## src/rtl/cacheline_arbiter.sv

```systemverilog
// Shares one burst memory port between icache fills and dcache fills/writebacks, one line at a time.
// Command one cycle after a grant; *_resp combinational on mem_resp. CACHELINE_ARBITER_RR_EN selects round-robin ties.
module cacheline_arbiter #(
  parameter int ADDR_W = 32,
  parameter int LINE_W = 256
) (
  input  logic              clk,
  input  logic              rst,
  input  logic              i_read,
  input  logic [ADDR_W-1:0] i_address,
  output logic [LINE_W-1:0] i_rdata,
  output logic              i_resp,
  input  logic              d_read,
  input  logic              d_write,
  input  logic [ADDR_W-1:0] d_address,
  input  logic [LINE_W-1:0] d_wdata,
  output logic [LINE_W-1:0] d_rdata,
  output logic              d_resp,
  output logic              mem_read,
  output logic              mem_write,
  output logic [ADDR_W-1:0] mem_address,
  output logic [LINE_W-1:0] mem_wdata,
  input  logic [LINE_W-1:0] mem_rdata,
  input  logic              mem_resp
);

  typedef enum logic [1:0] {IDLE, I_BUSY, D_BUSY, RECOVER} state_t;

  state_t            r_state;
  logic [ADDR_W-1:0] r_addr;
  logic [LINE_W-1:0] r_wdata;
  logic              r_mem_read;
  logic              r_mem_write;
  logic              w_i_req;
  logic              w_d_req;
  logic              w_grant_d;

  assign w_i_req = i_read;
  assign w_d_req = d_read | d_write;

`ifdef CACHELINE_ARBITER_RR_EN
  // 1 = dcache was granted last; resets to icache so the first tie goes to the dcache.
  logic r_last_grant;

  assign w_grant_d = w_d_req & (~w_i_req | ~r_last_grant);

  always_ff @(posedge clk or negedge rst) begin
    if (!rst) begin
      r_last_grant <= 1'b0;
    end else if (r_state == IDLE && (w_i_req || w_d_req)) begin
      r_last_grant <= w_grant_d;
    end
  end
`else
  assign w_grant_d = w_d_req;
`endif

  always_ff @(posedge clk or negedge rst) begin
    if (!rst) begin
      r_state     <= IDLE;
      r_addr      <= '0;
      r_wdata     <= '0;
      r_mem_read  <= 1'b0;
      r_mem_write <= 1'b0;
    end else begin
      case (r_state)
        IDLE: begin
          if (w_i_req || w_d_req) begin
            r_addr      <= w_grant_d ? d_address : i_address;
            r_wdata     <= d_wdata;
            // a simultaneous d_read is dropped in favour of the writeback
            r_mem_write <= w_grant_d & d_write;
            r_mem_read  <= ~(w_grant_d & d_write);
            r_state     <= w_grant_d ? D_BUSY : I_BUSY;
          end
        end
        I_BUSY, D_BUSY: begin
          if (mem_resp) begin
            r_mem_read  <= 1'b0;
            r_mem_write <= 1'b0;
            r_state     <= RECOVER;
          end
        end
        RECOVER: r_state <= IDLE;
        default: r_state <= IDLE;
      endcase
    end
  end

  assign mem_read    = r_mem_read;
  assign mem_write   = r_mem_write;
  assign mem_address = r_addr;
  assign mem_wdata   = r_wdata;

  assign i_resp  = (r_state == I_BUSY) & mem_resp;
  assign d_resp  = (r_state == D_BUSY) & mem_resp;
  assign i_rdata = mem_rdata;
  assign d_rdata = mem_rdata;

endmodule

```

## config.mk

```make
export PLATFORM = ihp-sg13g2
export DESIGN_NAME = cacheline_arbiter
export DESIGN_NICKNAME = d
export VERILOG_FILES = /design/src/rtl/cacheline_arbiter.sv
export SDC_FILE = /design/constraint.sdc
export NUM_CORES = 1
export LEC_CHECK = 0
export BUFFER_PORTS_ARGS = -buffer_cell sg13g2_buf_4
export CORE_AREA = 17 17 457 460
export DETAILED_ROUTE_END_ITERATION = 10
export DIE_AREA = 0 0 474 477
export PLACE_DENSITY = 0.39
export RECOVER_POWER = 100
export SKIP_LAST_GASP = 1
export SLEW_MARGIN = 20
export SYNTH_ARGS = -nofsm -noshare
export SYNTH_HDL_FRONTEND = slang
export SYNTH_SLANG_ARGS = --single-unit
```

## constraint.sdc

```tcl
create_clock -name clk -period 1.6 [get_ports clk]
set_input_delay 0.32 -clock clk [delete_from_list [all_inputs] [get_ports clk]]
set_output_delay 0.32 -clock clk [all_outputs]
set_load 0.005 [all_outputs]
```

### Word-level counts from Yosys, hierarchy flattened

Cells that the tools add are included.
Widths: inputs -> output; s select.

* word-level logic and storage cells: 32
* register bits: 292
* output and inout port bits: 804
* input bits: 582

* reductions and logical operators: 7
* bitwise gates (word level): 5
* mux-type cells: 10
* equal/unequal tests: 5

Operators by type and width (number)
* $mux 32: 1
* $mux 2: 3
* $pmux 2 s3: 1
* $eq 2x2->1 const B: 2
* $ne 2x2->1 const B: 2
* $pmux 1 s2: 2
* $reduce_and 2->1: 2
* $and 1x1->1: 3
* $mux 1: 3
* $reduce_and 3->1: 1
* $eq 2x1->1 const B: 1
* $logic_not 2->1: 1
* $reduce_bool 2->1: 1
* $reduce_or 2->1: 1
* $logic_or 1x1->1: 1
* $not 1->1: 1
* $or 1x1->1: 1

### Longest topological paths before layout

Gate-level depths: netlist of run 1.

* word-level depth: 5
* gate-level depth with buffers: 7
* mapped depth without buffers: 3

### Worst setup path before layout of run 1

No wires, ideal clock.

* path kind: input to register
* start: in d_write
* end: reg r_wdata[100] (netlist: mem_wdata[100])
* required time: 1478 ps
* library setup time: 122 ps
* data arrival time: 1103 ps
* path buffers: 4
* cell stages on the path: 7
* slack: 375 ps
* cell sequence: or2_1 buf_4 o21ai_1 buf_8 buf_16 buf_16 mux2_1

* word-level cells in the longest chain between the ends: 3

Ends and longest elaborated chain
* start, declared: RTL line 14 `input logic d_write,`
* $or 1x1->1: RTL line 39 `assign w_d_req = d_read | d_write;`
* $logic_or 1x1->1: RTL line 68 `if (w_i_req || w_d_req) begin`
* $reduce_and 2->1 (no source line)
* end signal, assigned: RTL line 70 `r_wdata <= d_wdata;`
* end, declared: RTL line 31 `logic [LINE_W-1:0] r_wdata;`

No other way between the ends.
A chain may end at the register's enable or synchronous reset.

### Final worst setup path of run 1

* start: reg r_state[0]
* end: reg r_addr[14] (netlist: mem_address[14])

* word-level cells in the longest chain between the ends: 2

Ends and longest elaborated chain
* start, declared: RTL line 29 `state_t r_state;`
* start signal, assigned: RTL line 74 `r_state <= w_grant_d ? D_BUSY : I_BUSY;`
* $logic_not 2->1: RTL line 66 `case (r_state)`
* $reduce_and 2->1 (no source line)
* end signal, assigned: RTL line 69 `r_addr <= w_grant_d ? d_address : i_address;`
* end, declared: RTL line 30 `logic [ADDR_W-1:0] r_addr;`

No other way between the ends.

==> metrics.md, run 1 <==
| Metric | Value |
|---|---|
| Post-CTS Hold Fix Bufs | `0` |
| Cell variety after synth | `22` |
| Worst Tran Pin Value | `261.5 ps` |
| Metal4 WL post-DR | `4.688 mm` |
| CTS tree | `done` |
| Initial Utilization | `13.15%` |
| Synth area leaders | `dfrbpq_1 (56%), mux2_1 (23%), buf_1 (15%)` |
| Detailed-route DRC error count | `0` |
| Crit. Startpoint | `r_state[0]$_DFFE_PN0P_` |
| Worst-Skew Late Latency | `280 ps` |
| Area Overhead vs Synth | `23.83%` |
| Iteration-0 DRC Markers | `439` |
| Cts bufs inserted | `46` |
| Commonest non-fill, non-tap cell in the layout | `buf_4` |
| Syn Nets | `1768` |
| RSZ-0062 raised after global routing | `false` |
| Most frequent cells in the layout | `buf_4 (327), mux2_1 (320), dfrbpq_1 (292)` |
| PortBufs | `617` |
| Clock slew seen by the registers of the worst setup and hold paths | `20 ps` |
| Share of layout cells above drive strength 1 | `27.71%` |
| Max clock buf depth | `3` |
| CP arrival | `1550 ps` |
| Die area | `226100 sq um` |
| Vias | `9037` |
| Top routing layer used | `Metal5` |
| Detailed placer's ending HPWL | `106.6 mm` |
| # H-tree levels | `3` |
| Core area | `192800 sq um` |
| WL Metal3 | `54.59 mm` |
| Final clock skew | `14.89 ps` |
| Die height | `477 um` |
| Post-synthesis instance total | `1186` |
| CP Capture Type | `register` |
| Grt ovf | `0` |
| Root Buffer | `buf_16` |
| Worst Setup Path Type | `reg -> reg` |
| Slew HR | `89.57%` |
| Ports | `1386` |
| Area of the mapped netlist | `25350 sq um` |
| Max-Cap Viols | `0` |
| Register area share after synthesis | `56.42%` |
| Leakage | `10330 nW` |
| Setup bufs post-CTS | `0` |
| Non-Filler Instances | `1422` |
| Reg2reg path depth | `6` |
| WL Metal2 | `54.53 mm` |
| Multi-input logic area | `6002 sq um` |
| Placed cell count | `1371` |
| Vias in the first global route | `10620` |
| Synthesis Warnings | `1` |
| # resized after CTS | `0` |
| Final worst path period need | `1381 ps` |
| CP startpoint kind | `register` |
| Final Hold Vio Count | `0` |
| Reg2Reg Launch Point | `r_state[0]$_DFFE_PN0P_` |
| FILL cells | `13710` |
| Initial antenna violation count | `0` |
| Max-fanout violation count | `0` |
| Final wirelength | `120.1 mm` |
| PD cells | `1028 nW/um^2` |
| ANT cells | `0` |
| First-pass GRT wire length | `145.8 mm` |
| Worst Path Required | `1770 ps` |
| Final ANT Viol Nets | `0` |
| Sequential cell area | `14300 sq um` |
| Fmax | `0.7240 GHz` |
| Mean post-synth cell area | `21.38 sq um` |
| Worst-path fanout max | `7` |
| RR Endpoint | `mem_address[14]$_DFFE_PN0P_` |
| TNS Setup | `0 ps` |
| Max Transition Viols Final | `0` |
| Worst Hold Class | `in -> reg` |
| Gr usage total | `6.570%` |
| Setup violators final | `0` |
| Largest net degree at the start of global routing | `9` |
| Final Wtd Congestion | `0.6390` |
| Die width | `474 um` |
| First drt pass iteration count | `4` |
| Power, Total | `32.29 mW` |
| CP endpoint | `mem_address[14]$_DFFE_PN0P_` |
| # Taps | `0` |
| Tcrit/Tclk final | `86.33%` |
| Flops & latches, synth | `292` |
| Wire per inst | `84.45 um` |
| Share of the synthesized area in the top cell type | `56.42%` |
| Worst vdd ir | `13560 uV` |
| Outcome | `finished, final reports clean` |
| Final #Nets | `2001` |
| Row Count | `116` |
| # clock sinks | `292` |
| Reg-to-reg slack, setup | `220 ps` |
| Dominant cell type by area after synthesis | `dfrbpq_1` |
| Via density per instance | `6.355` |
kinds of logic (layout without fill, tap and decap cells):
| family | count (synthesis) | count (layout) | synth area share [%] |
|---|---|---|---|
| flops | 292 | 292 | 56.42 |
| mux | 320 | 320 | 22.90 |
| compound gates | 8 | 8 | 0.3291 |
| simple gates | 13 | 13 | 0.4580 |
| buf+inv | 553 | 789 | 19.89 |
through the flow:
step	hold slack [ps]	utilization [%]	setup slack, ps	area, sq um
finish	214.7	16.28	218.8	31390
global route	94.52	16.28	81.48	31390
CTS	149.3	16.99	314.2	32750
detailed placement	307.7	15.82	43.66	30500
global placement	311.2	15.82	53.86	30500
floorplan	283.7	-	375.3	25350
power breakdown:
group,internal [mW],total (mW),switching (mW)
clock network,4.50,6.86,2.35
registers,15.0,16.3,1.30
logic,5.32,9.13,3.81
synthesized netlist by cell type (all sizes together):
master / number
nand3: 2
a221oi: 1
dfrbpq: 292
nand2b: 1
nor3: 1
mux2: 320
or3: 1
o21ai: 4
a21oi: 1
a21o: 1
inv: 3
nand2: 1
a22oi: 1
nor2b: 2
nor2: 4
buf: 550
or2: 1
flip-flops by register name (all words and copies together), names as in the netlist:
signal       flops
r_state          2
mem_address     32
mem_read         1
mem_write        1
mem_wdata      256
worst min-delay path by stage:
stage / endpoint / from / cells after the start / slack [ps]
4_1_cts: mem_wdata[238]$_DFFE_PN0P_ / d_wdata[238] / 2 / 150
3_5_place_dp: mem_write$_DFFE_PN0P_ / mem_write$_DFFE_PN0P_ / 2 / 310
2_1_floorplan: mem_write$_DFFE_PN0P_ / mem_write$_DFFE_PN0P_ / 2 / 280
3_3_place_gp: mem_write$_DFFE_PN0P_ / mem_write$_DFFE_PN0P_ / 2 / 310
6_report: mem_write$_DFFE_PN0P_ / d_write / 3 / 210
5_1_grt: mem_wdata[0]$_DFFE_PN0P_ / d_wdata[0] / 2 / 90
critical path, cell delays in order, from the launching register on:
cell,delay [ps]
dfrbpq_1,250
nor2_1,120
o21ai_1,110
buf_8,160
buf_1,200
buf_1,220
mux2_1,200
per-layer routing:
metal,track usage [%],up-vias
Metal2,13.01,4470
Metal1,-,4142
Metal3,10.74,341
Metal4,1.390,84
Metal5,1.310,-
final cells by class:
type | instances | area share (%)
repair buffers | 735 | 28.09
multi-input cells | 341 | 19.12
clock buffers | 50 | 7.155
clock inverters | 1 | 0.01734
inverters | 3 | 0.05201
flip-flops and latches | 292 | 45.56
Power figures use the tool's default switching activity.
==> inputs of run 2 (changes only) <==
--- a/config.mk
+++ b/config.mk
@@ -10,7 +10,7 @@
 export DETAILED_ROUTE_END_ITERATION = 10
 export DIE_AREA = 0 0 474 477
 export PLACE_DENSITY = 0.39
-export RECOVER_POWER = 100
+export RECOVER_POWER = 50
 export SKIP_LAST_GASP = 1
 export SLEW_MARGIN = 20
 export SYNTH_ARGS = -nofsm -noshare
==> constraint.sdc (replaced) <==
create_clock -name clk -period 1.6 [get_ports clk]
set_input_delay 0.24 -clock clk [delete_from_list [all_inputs] [get_ports clk]]
set_output_delay 0.24 -clock clk [all_outputs]
set_load 0.005 [all_outputs]
==> metrics.md, run 2 (synthesis gave the netlist of run 1 again) <==
| Metric | Value |
|---|---|
| Outcome | `finished, final reports clean (unchanged)` |
| Tcrit/Tclk final | `82.98% (was 86.33%)` |
| Setup bufs post-CTS | `0 (unchanged)` |
| Pint | `26.29 mW (was 24.81 mW)` |
| Core area | `192800 sq um (unchanged)` |
| Placed inst area | `30420 sq um (was 30500 sq um)` |
| Largest net degree at the start of global routing | `9 (unchanged)` |
| Net Sw Power | `7.660 mW (was 7.466 mW)` |
| Gr usage total | `6.603% (was 6.570%)` |
| Ports | `1386 (unchanged)` |
| CTS tree | `done (unchanged)` |
| Metal2 Use GR | `13.26% (was 13.01%)` |
| Die height | `477 um (unchanged)` |
| Root Buffer | `buf_16 (unchanged)` |
| Initial antenna violation count | `0 (unchanged)` |
| Sw Ratio | `22.55% (was 23.12%)` |
| # H-tree levels | `3 (unchanged)` |
| Slew HR | `83.37% (was 89.57%)` |
| ANT cells | `0 (unchanged)` |
| Initial Utilization | `13.15% (unchanged)` |
| Final Wtd Congestion | `0.6393 (was 0.6390)` |
| Final wirelength | `120.5 mm (was 120.1 mm)` |
| Worst Path Required | `1760 ps (was 1770 ps)` |
| Detailed-route DRC error count | `0 (unchanged)` |
| Iteration-0 DRC Markers | `529 (was 439)` |
| Clk pwr share | `20.1% (was 21.3%)` |
| Post-CTS Hold Fix Bufs | `0 (unchanged)` |
| Grt ovf | `0 (unchanged)` |
| Wire per inst | `84.58 um (was 84.45 um)` |
| Non-Filler Instances | `1425 (was 1422)` |
| Clock slew seen by the registers of the worst setup and hold paths | `20 ps (about the same)` |
| TNS Setup | `0 ps (unchanged)` |
| Max FFs per register | `256 (unchanged)` |
| Worst Hold Class | `in -> reg (unchanged)` |
| CP arrival | `1490 ps (was 1550 ps)` |
| Via density per instance | `6.314 (was 6.355)` |
| First drt pass iteration count | `4 (unchanged)` |
| PD cells | `1043 nW/um^2 (was 1028 nW/um^2)` |
| # clock sinks | `292 (unchanged)` |
| Worst Tran Pin Value | `416.9 ps (was 261.5 ps)` |
| Placed cell count | `1374 (was 1371)` |
| Metal3 usage | `10.66% (was 10.74%)` |
| PortBufs | `617 (unchanged)` |
| Cts bufs inserted | `46 (unchanged)` |
| First-pass GRT wire length | `146.5 mm (was 145.8 mm)` |
| Vias | `8997 (was 9037)` |
| Max Transition Viols Final | `0 (unchanged)` |
| CP Capture Type | `register (unchanged)` |
| Comb pwr share | `31.2% (was 28.3%)` |
| Worst-path fanout max | `8 (was 7)` |
| Share of layout cells above drive strength 1 | `48.77% (was 27.71%)` |
| Fin util | `16.90% (was 16.28%)` |
| CP startpoint kind | `register (unchanged)` |
| # Taps | `0 (unchanged)` |
| Detailed placer's ending HPWL | `107.4 mm (was 106.6 mm)` |
| Die area | `226100 sq um (unchanged)` |
| Worst-Skew Late Latency | `280 ps (about the same)` |
| Area Overhead vs Synth | `28.49% (was 23.83%)` |
| Most frequent cells in the layout | `buf_4 (617), mux2_1 (320), dfrbpq_1 (292) (was buf_4 (327), mux2_1 (320), dfrbpq_1 (292))` |
| Row Count | `116 (unchanged)` |
| Max-Cap Viols | `0 (unchanged)` |
| Commonest non-fill, non-tap cell in the layout | `buf_4 (unchanged)` |
| Fmax | `0.7532 GHz (was 0.7240 GHz)` |
| Max clock buf depth | `3 (unchanged)` |
| RSZ-0062 raised after global routing | `false (unchanged)` |
| Worst vdd ir | `8710 uV (was 13560 uV)` |
| Setup violators final | `0 (unchanged)` |
| Grt Metal4 use | `1.386% (was 1.390%)` |
| Die width | `474 um (unchanged)` |
| Final worst path period need | `1328 ps (was 1381 ps)` |
| Sequential power share | `48.7% (was 50.5%)` |
| Final instance area | `32580 sq um (was 31390 sq um)` |
| GR peak layer | `Metal2 (unchanged)` |
| # resized after CTS | `0 (unchanged)` |
| Vias in the first global route | `10590 (was 10620)` |
| Leakage | `10310 nW (was 10330 nW)` |
| Max-fanout violation count | `0 (unchanged)` |
| Final clock skew | `11.55 ps (was 14.89 ps)` |
| Final Hold Vio Count | `0 (unchanged)` |
| Final ANT Viol Nets | `0 (unchanged)` |
| Final #Nets | `2004 (was 2001)` |
| Worst Setup Path Type | `reg -> reg (unchanged)` |
## run 2: final timing paths
path,slack (ps),cells past startpoint,startpoint,to
max in group asynchronous,340,4,rst,mem_wdata[130]$_DFFE_PN0P_
worst min-delay path,140,3,d_write,mem_write$_DFFE_PN0P_
worst max register to register,270,6,r_state[0]$_DFFE_PN0P_,mem_address[18]$_DFFE_PN0P_
worst max-delay path,270,6,r_state[0]$_DFFE_PN0P_,mem_address[18]$_DFFE_PN0P_
worst min register to register,310,2,mem_write$_DFFE_PN0P_,mem_write$_DFFE_PN0P_
min in group asynchronous,250,1,rst,mem_wdata[206]$_DFFE_PN0P_
## run 2: power by group through the flow
stage | registers, mW | clock network (mW) | logic [mW]
4_1_cts | 16.6 | 7.03 | 11.0
3_5_place_dp | 16.6 | 0 | 11.0
6_report | 16.5 | 6.84 | 10.6
5_1_grt | 16.9 | 7.31 | 11.4
2_1_floorplan | 16.1 | 0 | 5.09
3_3_place_gp | 16.6 | 0 | 11.0
## run 2: layout make-up
type | instances | area (sq um)
Timing Repair Buffer | 738 | 10010
Inverter | 3 | 16.33
Sequential cell | 292 | 14300
Clock inverter | 2 | 14.52
Multi-Input combinational cell | 341 | 6006
Clock buffer | 49 | 2223
Fill cell | 13640 | 160200
## run 2: metal layers
metal   vias up  routed length, um
Metal2     4411              55350
Metal5        -               6276
Metal4       76               5032
Metal1     4150                  -
Metal3      360              53880
## run 2: metrics by stage
| step | hold slack, ps | power (mW) | worst slack (ps) |
|---|---|---|---|
| after floorplan | 283.7 | 21.20 | 455.3 |
| after global placement | 303.3 | 27.59 | 93.89 |
| after detailed placement | 299.1 | 27.61 | 91.23 |
| after CTS | 70.29 | 34.60 | 264.7 |
| after global routing | 23.34 | 35.61 | 113.8 |
| final | 138.7 | 33.96 | 272.3 |
## run 2: worst max-delay path, stage by stage (launching register included)
cell and delay, ps:
dfrbpq_1 250, nor2_2 90, o21ai_1 100, buf_8 160, buf_2 140, buf_1 240, mux2_1 210
==> inputs of run 3 (changes only) <==
--- a/config.mk
+++ b/config.mk
@@ -5,11 +5,12 @@
 export SDC_FILE = /design/constraint.sdc
 export NUM_CORES = 1
 export LEC_CHECK = 0
+export ABC_AREA = 1
 export BUFFER_PORTS_ARGS = -buffer_cell sg13g2_buf_4
-export CORE_AREA = 17 17 457 460
+export CORE_AREA = 17 17 458 461
 export DETAILED_ROUTE_END_ITERATION = 10
-export DIE_AREA = 0 0 474 477
-export PLACE_DENSITY = 0.39
+export DIE_AREA = 0 0 475 478
+export PLACE_DENSITY = 0.4
 export RECOVER_POWER = 50
 export SKIP_LAST_GASP = 1
 export SLEW_MARGIN = 20
==> constraint.sdc (replaced) <==
create_clock -name clk -period 1.12 [get_ports clk]
set_input_delay 0.168 -clock clk [delete_from_list [all_inputs] [get_ports clk]]
set_output_delay 0.168 -clock clk [all_outputs]
set_load 0.005 [all_outputs]
==> metrics.md, run 3 <==
| Metric | Value |
|---|---|
| Most used cell, CP | `buf_1` |
| Placed inst area | `31140 sq um (was 30420 sq um)` |
| Cell variety after synth | `17 (was 22)` |
| Grt ovf | `0 (unchanged)` |
| Most frequent cells in the layout | `buf_4 (621), dfrbpq_1 (292), mux2_1 (256) (was buf_4 (617), mux2_1 (320), dfrbpq_1 (292))` |
| Detailed-route DRC error count | `0 (unchanged)` |
| CP arrival | `1240 ps (was 1490 ps)` |
| Worst-Skew Late Latency | `290 ps (was 280 ps)` |
| Power, Total | `50.72 mW (was 33.96 mW)` |
| Net Sw Power | `11.78 mW (was 7.660 mW)` |
| Sequential power share | `46.4% (was 48.7%)` |
| Placed cell count | `1495 (was 1374)` |
| Dominant cell type by area after synthesis | `dfrbpq_1 (unchanged)` |
| Worst vdd ir | `33990 uV (was 8710 uV)` |
| Worst Tran Pin Value | `339.2 ps (was 416.9 ps)` |
| PD cells | `1388 nW/um^2 (was 1043 nW/um^2)` |
| Worst path slowest cell | `dfrbpq_1 (unchanged)` |
| Initial Utilization | `13.21% (was 13.15%)` |
| Row Count | `116 (unchanged)` |
| First drt pass iteration count | `5 (was 4)` |
| Final Hold Vio Count | `0 (unchanged)` |
| Die area | `227100 sq um (was 226100 sq um)` |
| Max incr delay on CP | `200 ps (was 250 ps)` |
| Worst Setup Path Type | `reg -> reg (unchanged)` |
| # clock sinks | `292 (unchanged)` |
| Buf+Inv Stages, Crit Path | `4 (was 3)` |
| Non-Filler Instances | `1746 (was 1425)` |
| Synth cell count leaders | `buf_1 (512), dfrbpq_1 (292), mux2_1 (256) (was buf_1 (515), mux2_1 (320), dfrbpq_1 (292))` |
| Detailed placer's ending HPWL | `109.8 mm (was 107.4 mm)` |
| Mean post-synth cell area | `19.65 sq um (was 21.38 sq um)` |
| Final #Nets | `2325 (was 2004)` |
| CP top delay family | `buffers and inverters (unchanged)` |
| Vias | `10470 (was 8997)` |
| CP Capture Type | `register (unchanged)` |
| Slew HR | `86.47% (was 83.37%)` |
| Clock slew seen by the registers of the worst setup and hold paths | `30 ps (was 20 ps)` |
| Ports | `1386 (unchanged)` |
| Initial antenna violation count | `0 (unchanged)` |
| Crit-path cells | `nor2_2 > nand2_2 > buf_2 > buf_8 > buf_1 > buf_1 > o21ai_1 (was nor2_2 > o21ai_1 > buf_8 > buf_2 > buf_1 > mux2_1)` |
| FILL cells | `13430 (was 13640)` |
| Gr usage total | `6.694% (was 6.603%)` |
| Outcome | `finished, final reports clean (unchanged)` |
| Via density per instance | `5.994 (was 6.314)` |
| Setup violators final | `0 (unchanged)` |
| Share of the synthesized area in the top cell type | `56.05% (was 56.42%)` |
| Final worst path period need | `1098 ps (was 1328 ps)` |
| CP startpoint kind | `register (unchanged)` |
| WL Metal2 | `52.94 mm (was 55.35 mm)` |
| Syn Nets | `1881 (was 1768)` |
| Area Overhead vs Synth | `43.15% (was 28.49%)` |
| Register area share after synthesis | `56.05% (was 56.42%)` |
| Final Wtd Congestion | `0.6027 (was 0.6393)` |
| Max clock buf depth | `3 (unchanged)` |
| CTS tree | `done (unchanged)` |
| PortBufs | `617 (unchanged)` |
| Final WS setup | `22.12 ps (was 272.3 ps)` |
| Max Transition Viols Final | `0 (unchanged)` |
| RSZ-0062 raised after global routing | `true (was false)` |
| # H-tree levels | `3 (unchanged)` |
| Clk pwr share | `19.3% (was 20.1%)` |
| Ys flop type | `dfrbpq_1 (unchanged)` |
| Die width | `475 um (was 474 um)` |
| First-pass GRT wire length | `149.8 mm (was 146.5 mm)` |
| Worst Hold Class | `in -> reg (unchanged)` |
| Vias in the first global route | `11080 (was 10590)` |
| # Taps | `0 (unchanged)` |
| Leakage | `10170 nW (was 10310 nW)` |
| Share of layout cells above drive strength 1 | `41.92% (was 48.77%)` |
| WL Metal3 | `61.09 mm (was 53.88 mm)` |
| Final wirelength | `124.3 mm (was 120.5 mm)` |
| Max-fanout violation count | `0 (unchanged)` |
| Final instance area | `36530 sq um (was 32580 sq um)` |
| Final clock skew | `17.80 ps (was 11.55 ps)` |
| Worst-path fanout max | `8 (unchanged)` |
| Most frequent cell after synthesis | `buf_1 (unchanged)` |
| Area of the mapped netlist | `25520 sq um (was 25350 sq um)` |
| Comb pwr share | `34.2% (was 31.2%)` |
| Largest net degree at the start of global routing | `9 (unchanged)` |
| Synthesis Warnings | `1 (unchanged)` |
| Fmax | `0.9108 GHz (was 0.7532 GHz)` |
| Max FFs per register | `256 (unchanged)` |
| TNS Setup | `0 ps (unchanged)` |
| Final ANT Viol Nets | `0 (unchanged)` |
| Post-synthesis instance total | `1299 (was 1186)` |
| Iteration-0 DRC Markers | `441 (was 529)` |
| Core area | `193200 sq um (was 192800 sq um)` |
| Die height | `478 um (was 477 um)` |
| Wire per inst | `71.22 um (was 84.58 um)` |
| Commonest non-fill, non-tap cell in the layout | `buf_4 (unchanged)` |
| Flops & latches, synth | `292 (unchanged)` |
| ANT cells | `0 (unchanged)` |
| Cts bufs inserted | `46 (unchanged)` |
| Metal4 WL post-DR | `1.487 mm (was 5.032 mm)` |
| Pre-CTS setup slack | `-322.1 ps (was 91.23 ps)` |
| Worst Path Required | `1260 ps (was 1760 ps)` |
| Sw Ratio | `23.23% (was 22.55%)` |
| Tcrit/Tclk final | `98.02% (was 82.98%)` |
| Root Buffer | `buf_16 (unchanged)` |
| Max-Cap Viols | `0 (unchanged)` |
| Pint | `38.93 mW (was 26.29 mW)` |
| Synth area leaders | `dfrbpq_1 (56%), mux2_1 (18%), buf_1 (15%) (was dfrbpq_1 (56%), mux2_1 (23%), buf_1 (15%))` |
## run 3: area by class of cell
class	count	area (sq um)	share of cell area (%)
timing repair buffer	953	13820	37.83
inverter	38	210.5	0.5761
multi-input combinational	412	5944	16.27
clock buffer	50	2246	6.149
clock inverter	1	5.443	0.01490
sequential	292	14300	39.16
## run 3: cells by family after synthesis
group / synth area share (%)
AO/OA/AOI/OAI: 2.346
buffers and inverters: 20.74
flip-flops: 56.05
multiplexers: 18.20
AND/OR/NAND/NOR: 2.666
## run 3: per-layer routing
metal / vias up / global-route usage, % / part of all wire, %
Metal1: 4857 / - / -
Metal2: 5240 / 12.54 / 43
Metal3: 262 / 12.00 / 49
Metal4: 106 / 0.2405 / 1.2
Metal5: - / 1.824 / 7.1
## run 3: power by group through the flow
stage | Sequential [mW] | Combinational, mW | Clock, mW
floorplan | 23.0 | 8.36 | 0
global placement | 23.7 | 17.2 | 0
detailed placement | 23.7 | 17.2 | 0
CTS | 23.7 | 17.3 | 10.0
global route | 24.1 | 18.6 | 10.4
finish | 23.6 | 17.4 | 9.81
## run 3: per-stage QoR
stage	utilization (%)	hold WS [ps]
floorplan	-	265.0
detailed placement	16.12	284.6
global placement	16.12	281.8
global route	18.91	0.3774
finish	18.91	79.76
CTS	17.40	0.07344
## run 3: worst paths after layout
check	from	to	slack [ps]	cells past startpoint
setup / recovery	r_state[0]$_DFFE_PN0P_	mem_address[23]$_DFFE_PN0P_	20	7
hold / removal	d_wdata[100]	mem_wdata[100]$_DFFE_PN0P_	80	2
setup reg to reg	r_state[0]$_DFFE_PN0P_	mem_address[23]$_DFFE_PN0P_	20	7
hold reg to reg	mem_address[27]$_DFFE_PN0P_	mem_address[27]$_DFFE_PN0P_	290	2
max in group asynchronous	rst	mem_wdata[161]$_DFFE_PN0P_	40	4
min in group asynchronous	rst	mem_wdata[96]$_DFFE_PN0P_	290	1
## run 3: what timing repair did
| item | in CTS | in global routing |
|---|---|---|
| hold buffers | 13 | 187 |
| endpoints found under the hold margin | 13 | 187 |
| resized for setup | 5 | 5 |
| endpoints found under the setup margin | 2 | 6 |
| setup buffers | 0 | 0 |
| pin swaps | 0 | 0 |
